`src/rtl/sr_2_jk.sv`:
```
// -----------------------------------------------------------------------------
// sr_2_jk
//   WIDTH-bit JK flip-flop bank built from SR flip-flop cores. Each bit's SR
//   core is driven through JK conversion logic:
//     s = j & ~q
//     r = k &  q
//   This gives the JK table (hold / clear / set / toggle) with one clock of
//   latency. A sticky error flag watches every SR core for the forbidden
//   s=r=1 input, which the conversion logic should never produce.
//
// Parameters
//   WIDTH   number of JK bits (>=1)
//   CNT_W   width of the toggle-event counter (used only with SR2JK_TCNT_EN)
//
// Ports
//   clk      in   1      clock, all state updates on posedge
//   rst      in   1      synchronous active-high reset, priority over en
//   en       in   1      clock enable, 0 holds all state
//   j        in   WIDTH  per-bit J input
//   k        in   WIDTH  per-bit K input
//   q        out  WIDTH  registered flip-flop state
//   qb       out  WIDTH  always ~q
//   toggled  out  WIDTH  per-bit pulse: that bit of q changed on the last edge
//   sr_err   out  1      sticky, set when any SR core saw s=r=1
//   tcnt     out  CNT_W  saturating count of edges on which any bit changed
//
// Configuration macro
//   SR2JK_TCNT_EN  defined: tcnt port and counter exist
//                  undefined: no tcnt port, no counter logic
// -----------------------------------------------------------------------------
module sr_2_jk #(
  parameter int WIDTH = 4,
  parameter int CNT_W = 8
) (
  input  logic             clk,
  input  logic             rst,
  input  logic             en,
  input  logic [WIDTH-1:0] j,
  input  logic [WIDTH-1:0] k,
  output logic [WIDTH-1:0] q,
  output logic [WIDTH-1:0] qb,
  output logic [WIDTH-1:0] toggled,
`ifdef SR2JK_TCNT_EN
  output logic             sr_err,
  output logic [CNT_W-1:0] tcnt
`else
  output logic             sr_err
`endif
);

  logic [WIDTH-1:0] q_p0;
  logic [WIDTH-1:0] toggled_p0;
  logic             sr_err_p0;

  logic [WIDTH-1:0] s;
  logic [WIDTH-1:0] r;
  logic [WIDTH-1:0] q_next;
  logic [WIDTH-1:0] q_change;
  logic             sr_conflict;

  // ---- stage 0: JK-to-SR conversion and SR core next state ----
  assign s = j & ~q_p0;
  assign r = k & q_p0;

  always_comb begin
    q_next      = q_p0;
    sr_conflict = 1'b0;
    for (int i = 0; i < WIDTH; i++) begin
      unique case ({s[i], r[i]})
        2'b10:   q_next[i] = 1'b1;
        2'b01:   q_next[i] = 1'b0;
        2'b00:   q_next[i] = q_p0[i];
        // Forbidden SR input: the core holds and the error flag is raised.
        default: begin
          q_next[i]   = q_p0[i];
          sr_conflict = 1'b1;
        end
      endcase
    end
  end

  assign q_change = q_next ^ q_p0;

  // ---- stage 0 -> registered state ----
  always_ff @(posedge clk) begin
    if (rst) begin
      q_p0       <= '0;
      toggled_p0 <= '0;
      sr_err_p0  <= 1'b0;
    end else begin
      // The change pulse is dropped on disabled cycles rather than held.
      toggled_p0 <= en ? q_change : '0;
      if (en) begin
        q_p0 <= q_next;
        if (sr_conflict) begin
          sr_err_p0 <= 1'b1;
        end
      end
    end
  end

`ifdef SR2JK_TCNT_EN
  logic [CNT_W-1:0] tcnt_p0;

  function automatic logic [CNT_W-1:0] sat_inc(input logic [CNT_W-1:0] v);
    return (&v) ? v : v + CNT_W'(1);
  endfunction

  always_ff @(posedge clk) begin
    if (rst) begin
      tcnt_p0 <= '0;
    end else if (en && (|q_change)) begin
      tcnt_p0 <= sat_inc(tcnt_p0);
    end
  end

  assign tcnt = tcnt_p0;
`endif

  assign q       = q_p0;
  assign qb      = ~q_p0;
  assign toggled = toggled_p0;
  assign sr_err  = sr_err_p0;

endmodule

```
`config.mk`:
```
export PLATFORM = ihp-sg13g2
export DESIGN_NAME = sr_2_jk
export DESIGN_NICKNAME = d
export VERILOG_FILES = /design/src/rtl/sr_2_jk.sv
export SDC_FILE = /design/constraint.sdc
export NUM_CORES = 1
export LEC_CHECK = 0
export BUFFER_PORTS_ARGS = -buffer_cell sg13g2_buf_2
export CORE_AREA = 22 22 85 88
export CTS_BUF_LIST = sg13g2_buf_4 sg13g2_buf_8
export CTS_CLUSTER_SIZE = 5
export DETAILED_ROUTE_END_ITERATION = 10
export DIE_AREA = 0 0 107 110
export SYNTH_ARGS = -nofsm -noshare
export SYNTH_HDL_FRONTEND = slang
export SYNTH_SLANG_ARGS = --single-unit
```
`constraint.sdc`:
```
create_clock -name clk -period 0.8 [get_ports clk]
set_input_delay 0.08 -clock clk [delete_from_list [all_inputs] [get_ports clk]]
set_output_delay 0.08 -clock clk [all_outputs]
set_load 0.01 [all_outputs]
```
`ihp-sg13g2_excerpts/config.mk`:
```
# Excerpt of ihp-sg13g2/config.mk
# A value set with ?= is a default, which the design's own settings replace.
export DONT_USE_CELLS += \
sg13g2_lgcp_1 \
sg13g2_sighold \
sg13g2_slgcp_1 \
sg13g2_dfrbp_2
export CORE_MARGIN ?= 17.5
export PLACE_DENSITY ?= 0.65
export MIN_ROUTING_LAYER    ?= Metal2
export MAX_ROUTING_LAYER    ?= Metal5
```
`ihp-sg13g2_excerpts/tech.lef`:
```
# Excerpt of ihp-sg13g2/lef/sg13g2_tech.lef
LAYER Metal2
  TYPE ROUTING ;
  DIRECTION VERTICAL ;
  PITCH 0.48 ;
  WIDTH 0.20 ;
END Metal2
LAYER Metal3
  TYPE ROUTING ;
  DIRECTION HORIZONTAL ;
  PITCH 0.42 ;
  WIDTH 0.20 ;
END Metal3
LAYER Metal4
  TYPE ROUTING ;
  DIRECTION VERTICAL ;
  PITCH 0.48 ;
  WIDTH 0.20 ;
END Metal4
LAYER Metal5
  TYPE ROUTING ;
  DIRECTION HORIZONTAL ;
  PITCH 0.42 ;
  WIDTH 0.20 ;
END Metal5
# Excerpt of ihp-sg13g2/lef/sg13g2_stdcell.lef
SITE CoreSite
  CLASS CORE ;
  SIZE 0.48 BY 3.78 ;
END CoreSite
```
`ihp-sg13g2_excerpts/setRC.tcl`:
```
# Excerpt of ihp-sg13g2/setRC.tcl
# Resistance in kohm and capacitance in pF, per um of wire. Final timing uses extracted values instead.
set_layer_rc -layer Metal2 -resistance 2.53519E-03 -capacitance 1.69121E-04
set_layer_rc -layer Metal3 -resistance 1.54329E-03 -capacitance 1.82832E-04
set_layer_rc -layer Metal4 -resistance 6.31424E-04 -capacitance 1.66454E-04
set_layer_rc -layer Metal5 -resistance 6.84051E-04 -capacitance 8.57431E-05
set_wire_rc -signal -resistance 2.07259E-03 -capacitance 1.73072E-04
set_wire_rc -clock -resistance 2.48603E-03 -capacitance 1.44812E-04
```
`ihp-sg13g2_excerpts/cells.lib`:
```
/* An excerpt, not the whole library; the values are those that the flow read. Cells: for some kinds
   of gate, the type with the most total area after synthesis. It also covers part of the worst
   setup path after synthesis. Some of that path's arcs have their delay table, in full. Further
   tables are examples, with their first few index points only. Other cells, attributes and tables
   are omitted. */
/* ihp-sg13g2/lib/sg13g2_stdcell_typ_1p20V_25C.lib */
library (sg13g2_stdcell_typ_1p20V_25C) {
  delay_model : table_lookup;
  capacitive_load_unit (1,pf);
  leakage_power_unit : "1pW";
  time_unit : "1ns";
  voltage_unit : "1V";
  nom_temperature : 25;
  nom_voltage : 1.2;
  operating_conditions (sg13g2_stdcell_typ_1p20V_25C) {
    process : 1;
    temperature : 25;
    voltage : 1.2;
  }
  power_lut_template (POWER_7x7ds1) {
    variable_1 : input_transition_time;
    variable_2 : total_output_net_capacitance;
  }
  lu_table_template (TIMING_DELAY_7x7ds1) {
    variable_1 : input_net_transition;
    variable_2 : total_output_net_capacitance;
  }
  power_lut_template (passive_POWER_7x1ds1) {
    variable_1 : input_transition_time;
  }
  cell (sg13g2_a21oi_1) {
    area : 9.072;
    cell_leakage_power : 114.477;
    pin (Y) {
      direction : "output";
      function : "!((A1*A2)+B1)";
    }
    pin (A1) {
      direction : "input";
      capacitance : 0.00301392;
      rise_capacitance : 0.00298592;
      fall_capacitance : 0.00304192;
    }
    pin (A2) {
      direction : "input";
      capacitance : 0.00304949;
      rise_capacitance : 0.00309582;
      fall_capacitance : 0.00300316;
    }
    pin (B1) {
      direction : "input";
      capacitance : 0.00287829;
      rise_capacitance : 0.0029488;
      fall_capacitance : 0.00280779;
    }
  }
  cell (sg13g2_dfrbpq_1) {
    area : 48.9888;
    cell_leakage_power : 510.516;
    pin (Q) {
      direction : "output";
      function : "IQ";
      timing () {
        related_pin : "CLK";
        timing_sense : non_unate;
        timing_type : rising_edge;
        cell_rise (TIMING_DELAY_7x7ds1) {
          index_1 ("0.0186, 0.0966, 0.174, 0.3294, 0.6408, 1.263, 2.5074");
          index_2 ("0.001, 0.0234, 0.039, 0.0648, 0.108, 0.18, 0.3");
          values ( \
            "0.156312, 0.221556, 0.264872, 0.336742, 0.456284, 0.655461, 0.98727", \
            "0.193883, 0.259702, 0.303134, 0.374646, 0.494267, 0.693571, 1.02603", \
            "0.219552, 0.28525, 0.328671, 0.400172, 0.519756, 0.718981, 1.05283", \
            "0.258003, 0.323679, 0.367198, 0.438686, 0.558207, 0.75734, 1.0894", \
            "0.313349, 0.378983, 0.422406, 0.494019, 0.613563, 0.812697, 1.14462", \
            "0.389671, 0.455303, 0.498808, 0.570266, 0.689911, 0.889149, 1.22102", \
            "0.492522, 0.55849, 0.601935, 0.673454, 0.793027, 0.992345, 1.32417" \
          );
        }
      }
    }
    pin (CLK) {
      direction : "input";
      capacitance : 0.00276968;
      rise_capacitance : 0.00296935;
      fall_capacitance : 0.00253673;
      internal_power () {
        rise_power (passive_POWER_7x1ds1) {
          index_1 ("0.0186, 0.0966, 0.174");
          values ( \
            "0.0110468, 0.0106605, 0.0106869" \
          );
        }
      }
    }
    pin (D) {
      direction : "input";
      capacitance : 0.00141962;
      rise_capacitance : 0.00140953;
      fall_capacitance : 0.00142972;
    }
    pin (RESET_B) {
      direction : "input";
      capacitance : 0.00508666;
      rise_capacitance : 0.00509659;
      fall_capacitance : 0.00507838;
    }
    ff (IQ,IQN) {
      clear : "RESET_B'";
      clocked_on : "CLK";
      next_state : "D";
    }
  }
  cell (sg13g2_inv_4) {
    area : 10.8864;
    pin (Y) {
      direction : "output";
      function : "!(A)";
      timing () {
        related_pin : "A";
        timing_sense : negative_unate;
        timing_type : combinational;
        cell_fall (TIMING_DELAY_7x7ds1) {
          index_1 ("0.0186, 0.0966, 0.174, 0.3294, 0.6408, 1.263, 2.5074");
          index_2 ("0.001, 0.0936, 0.156, 0.2592, 0.432, 0.72, 1.2");
          values ( \
            "0.0162646, 0.0721143, 0.106943, 0.164463, 0.260761, 0.421334, 0.688736", \
            "0.0319803, 0.117677, 0.155566, 0.214491, 0.310953, 0.471342, 0.73874", \
            "0.0399339, 0.151627, 0.196367, 0.260684, 0.359729, 0.520436, 0.787565", \
            "0.0498548, 0.202455, 0.260076, 0.338028, 0.4494, 0.616963, 0.884761", \
            "0.0632911, 0.277363, 0.355427, 0.458509, 0.59727, 0.791468, 1.07765", \
            "0.0809626, 0.381209, 0.492814, 0.63427, 0.822692, 1.06998, 1.41155", \
            "0.10351, 0.516585, 0.67809, 0.883321, 1.14304, 1.48649, 1.93155" \
          );
        }
      }
    }
    pin (A) {
      direction : "input";
      capacitance : 0.0112211;
      rise_capacitance : 0.0114223;
      fall_capacitance : 0.0110198;
    }
  }
  cell (sg13g2_nand2_1) {
    area : 7.2576;
    cell_leakage_power : 81.2456;
    pin (Y) {
      direction : "output";
      function : "!(A*B)";
    }
    pin (A) {
      direction : "input";
      capacitance : 0.00288593;
      rise_capacitance : 0.00292764;
      fall_capacitance : 0.00284422;
    }
    pin (B) {
      direction : "input";
      capacitance : 0.00297812;
      rise_capacitance : 0.00309603;
      fall_capacitance : 0.0028602;
    }
  }
  cell (sg13g2_nor2_1) {
    area : 7.2576;
    cell_leakage_power : 82.9235;
    pin (Y) {
      direction : "output";
      function : "!(A+B)";
      internal_power () {
        related_pin : "B";
        rise_power (POWER_7x7ds1) {
          index_1 ("0.0186, 0.0966");
          index_2 ("0.001, 0.0234, 0.039");
          values ( \
            "0.00214703, 0.00254861, 0.00255102", \
            "0.00206685, 0.00230515, 0.00233929" \
          );
        }
      }
    }
    pin (A) {
      direction : "input";
      capacitance : 0.00304068;
      rise_capacitance : 0.00301218;
      fall_capacitance : 0.00306918;
    }
    pin (B) {
      direction : "input";
      capacitance : 0.00291906;
      rise_capacitance : 0.00299277;
      fall_capacitance : 0.00284534;
    }
  }
}
```
== After elaboration in Yosys (flattened, before gate mapping) ==
Cells that the tools add are included.

* Mux-type cells: 8
* Reductions and logical operators: 10
* Bitwise logic cells: 5
* Equal/unequal tests: 8

{| class="wikitable"
|+ Operator list
! kind !! count
|-
| $reduce_or 3->1 || 4
|-
| $and 4x4->4 || 2
|-
| $eq 2x1->1 const B || 4
|-
| $eq 2x2->1 const B || 4
|-
| $logic_not 2->1 || 4
|-
| $pmux 1 s2 || 4
|-
| $mux 1 || 4
|-
| $not 4->4 || 1
|-
| $xor 4x4->4 || 1
|-
| $reduce_and 2->1 || 1
|-
| $reduce_or 2->1 || 1
|-
| $not 1->1 || 1
|}

* Input bits: 11
* Flip-flop bits (word level): 9
* Output and inout bits: 13
* Word-level logic and storage cells: 34

== Logic depth before layout (Yosys ltp) ==
* Depth in word-level cells: 9
* Gate-level depth with buffers: 4
* Mapped depth without buffers: 3

== Least setup slack after synthesis ==
No wires, ideal clock.

* Kind: register to register
* Start point: reg q_p0[3], in the netlist q[3]
* End point: reg q_p0[3], in the netlist q[3]
* Cell stages (with the launch flop): 4
* Data required time: 0.680 ns
* Period minus slack after synthesis: 0.554 ns
* Data arrival time: 0.434 ns
* Slack: 0.246 ns
* Buffers on the path: 0
* Library setup time: 0.120 ns
* Path through: dfrbpq_1 -> inv_4 -> a21o_1 -> a21oi_2

* Word-level cells in the longest chain between the ends: 4
* Elaborated cells on any way between the ends: 6
* Classes of those cells: eq/ne: 2; mux: 1; bitwise: 3

{| class="wikitable"
|+ Ends and longest elaborated chain
! what !! line !! RTL
|-
| from (decl) || 51 || <nowiki>logic [WIDTH-1:0] q_p0;</nowiki>
|-
| from (signal assigned) || 94 || <nowiki>q_p0 <= q_next;</nowiki>
|-
| $not 4->4 * || n/a ||
|-
| named net qb[3] || 41 || <nowiki>output logic [WIDTH-1:0] qb,</nowiki>
|-
| $and 4x4->4 * || 62 || <nowiki>assign s = j & ~q_p0;</nowiki>
|-
| $eq 2x1->1 / $eq 2x2->1 (equally long branches) || 69 || <nowiki>unique case ({s[i], r[i]})</nowiki>
|-
| $pmux 1 s2 * || 69 ||
|}

Mark *: on every way through the listed nets, which the timed path passes. The rest lies on a longest branch.
A chain may end at the register's enable or synchronous reset.

== Worst setup path after layout ==
* Start point: reg q_p0[0], in the netlist q[0]
* End point: out qb[0]

* Word-level cells in the longest chain between the ends: 1

{| class="wikitable"
|+ Ends and longest elaborated chain
! what !! line !! RTL
|-
| $not 4->4 || 121 || <nowiki>assign qb = ~q_p0;</nowiki>
|-
| to (decl) || 41 ||
|}

No other way between the ends.

== The excerpt's cells in the synthesized netlist ==
{| class="wikitable"
|+ Instances and area
! cell type !! count !! area of all instances (µm²)
|-
| dfrbpq_1 || 8 || 391.9
|-
| nor2_1 || 6 || 43.5
|-
| a21oi_1 || 4 || 36.3
|-
| nand2_1 || 5 || 36.3
|-
| inv_4 || 1 || 10.9
|-
| types not in the excerpt (11) || 17 || 183.1
|-
| all cells || 41 || 702.1
|}

== Worst setup path after synthesis, arc by arc ==
No wires, ideal clock.

* Kind: register to register
* Clock arrival at the launching flip-flop: 0.0000 ns

{| class="wikitable"
|+ Arc by arc
! cell type !! timing arc !! edge in and out !! slew at the input (ns) !! load capacitance (pF) !! arc delay (ns)
|-
| dfrbpq_1 || CLK->Q || rise->rise || 0.0000 || 0.0244 || 0.2151
|-
| inv_4 || A->Y || rise->fall || 0.1069 || 0.0183 || 0.0497
|-
| a21o_1 || B1->X || fall->fall || 0.0345 || 0.0060 || 0.1112
|-
| a21oi_2 || A2->Y || fall->rise || 0.0363 || 0.0014 || 0.0585
|}

* Data arrival time: 0.4344 ns
* Data required time: 0.6799 ns
* Slack: 0.2455 ns

==> flow_summary_export.csv <==
group,metric,value,unit
setup_path,cp_slowest_cell,"dfrbpq_1",
timing,drv_slew,0,
clock_network,clock_sink_count,8,
setup_path,cp_slowest_stage_delay,0.23,ns
yosys,ys_top_cells_by_area,"dfrbpq_1, nor2_1, nor2b_2",
clock_network,path_clk_slew,0.03,ns
setup_path,crit_chain,"inv_1 -> buf_2",
cells_and_area,final_cell_area,973,um2
setup_path,crit_fanout,5,
power_and_ir_drop,power,0.897,mW
placed_design,place_area,929,um2
placed_design,dp_hpwl,1410,um
yosys,syn-cell-area,702,um2
power_and_ir_drop,p_leak,192,nW
setup_path,r2r_cells,3,
setup_path,reg2reg_slack,0.25,ns
floorplanning,die_h,110,um
global_route,use_metal3,2.71,%
global_route,antenna_found_initial,0,
clock_network,clock_latency,0.16,ns
min_path,hold_path_class,"in2reg",
setup_path,end_kind,"output port",
routing,ant_nets,0,
floorplanning,num_rows,17,
timing,drv_fanout,0,
min_path,worstHoldPathCells,2,
routing,drcViolationCount,0,
global_route,grtUsagemetal2,5.43,%
global_route,grt_pass1_wl,2280,um
routing,drt-initial-drc-count,12,
routing,metal4_length,0,um
yosys,yosysTopAreaCell,"dfrbpq_1",
cells_and_area,final_cell_mix,"buf_2, dfrbpq_1, tiehi",
routing,wl_metal2,1040,um
cells_and_area,seqCellArea,392,um2
yosys,ys_seq_area_share,55.8,%
timing,setup_viol,0,
floorplanning,tap-cell-count,0,
yosys,synth_top_area_share,55.8,%
run,cap_violations,0,
floorplanning,io_pins,24,
power_and_ir_drop,vdd_ir_drop_max,0.00412,V
clock_network,post_cts_resized,0,
clock_network,numCtsBuffers,3,
setup_path,cp_data_arrival_time,0.52,ns
cells_and_area,fin_nets,85,
cells_and_area,post-route-util,24.1,%
timing,timing.fmax,1.66,GHz
timing,tightest_slew,0.102,ns
placed_design,gp_congestion,0.472,
cells_and_area,antenna_cells,0,
global_route,grt_use_total,1.96,%
cells_and_area,final_common_cell,"buf_2",
clock_network,postCtsSetupRepairBufs,0,
clock_network,tritoncts,"done",
run_status,status,"finished clean",
global_route,gr-total-overflow,0,
setup_path,cp.required,0.72,ns
power_and_ir_drop,power_density,922,nW/um2
cells_and_area,syn_to_final_growth,38.5,%
routing,wl_metal3,553,um
global_route,first_global_vias,332,
yosys,syn-instance-count,41,
placed_design,dp_worst_setup_slack,0.188,ns
timing,max_slew_margin,95.9,%
clock_network,hold_buffers,0,
floorplanning,die_area,11800,um2
floorplanning,core_area,4040,um2
global_route,grt-busiest-layer,"Metal2",
cells_and_area,drive_gt1_share,43.1,%
timing,min_period,0.601,ns
timing,setup-tns-final,0,ns
setup_path,cp-start-kind,"register",
global_route,grt_max_degree,6,
yosys,synth_cell_types,16,
routing,wl_per_cell,22.1,um
setup_path,crit_type,"reg2out",
routing,drt_wl_total,1590,um
timing,rsz0062_at_grt,"false",
cells_and_area,fillers,301,
timing,clock_skew,0.0000402,ns
clock_network,clockBufferDepth,2,
routing,via_per_inst,4.40,
cells_and_area,multi_input_area,238,um2
timing,final.period_utilization,75.2,%
clock_network,htreeDepth,1,
timing,hold_viol,0,
yosys,synth_area_per_cell,17.1,um2
clock_network,cts-root-buf,"buf_4",
timing,final.setup.worst_slack,0.199,ns
yosys,synth_warnings,1,
floorplanning,die_x,107,um
placed_design,numPortBuffers,22,
routing,drt_pass1_iterations,2,
routing,dr_total_vias,317,
global_route,use_metal4,0,%
yosys,synth_seq_cells,8,
floorplanning,initial_core_util,17.4,%
==> Yosys cell counts (all sizes together) <==
cell / count
nand2: 5
a21o: 1
dfrbpq: 8
inv: 4
tielo: 1
nor2: 6
buf: 2
a22oi: 3
nand2b: 1
nand3: 1
a21oi: 5
tiehi: 1
nor2b: 3
==> flip-flops by register name, indices dropped and copies added (netlist names) <==
signal / cells
q: 4
toggled: 4
==> critical path, delay by kind of cell, from the launching register on <==
kind / cells / cell delay (ns)
flip-flops: 1 / 0.23
buffers and inverters: 2 / 0.13
==> kinds of logic after synthesis <==
kind of cell           share of synthesized area, %
flip-flops                                     55.8
other                                          2.07
buffers and inverters                          8.27
AO/OA/AOI/OAI                                  13.7
AND/OR/NAND/NOR                                20.2
==> final timing paths <==
| kind | startpoint | endpoint |
|---|---|---|
| worst min-delay path | rst | q[3]$_SDFFE_PP0P_ |
| worst max-delay path | q[0]$_SDFFE_PP0P_ | qb[0] |
| worst max register to register | q[3]$_SDFFE_PP0P_ | q[3]$_SDFFE_PP0P_ |
| worst min register to register | q[3]$_SDFFE_PP0P_ | toggled[3]$_SDFF_PP0_ |
==> area by class of cell <==
type | count | area share [%]
clock buffer | 3 | 4.48
sequential | 8 | 40.3
multi-input combinational | 25 | 24.4
inverter | 4 | 2.80
tie | 9 | 6.72
timing repair buffer | 23 | 21.3
==> routing by layer <==
metal / share of wire [%] / up-vias
Metal1: - / 190
Metal2: 65 / 127
Metal3: 35 / 0
Metal4: 0 / 0
Metal5: 0 / -
==> through the flow <==
stage | cells | hold WS [ns]
after global placement | 69 | 0.230
after CTS | 72 | 0.0636
after detailed placement | 69 | 0.235
after global routing | 72 | 0.0689
final | 72 | 0.0640
after floorplan | 48 | 0.130
==> where the power goes <==
part           internal, mW  total, mW  switching (mW)
Clock                 0.137      0.219          0.0825
Sequential            0.567      0.578          0.0110
Combinational        0.0491     0.0988          0.0496
Total                 0.753      0.897           0.143
Note: power is estimated with default switching activity, not from simulation.
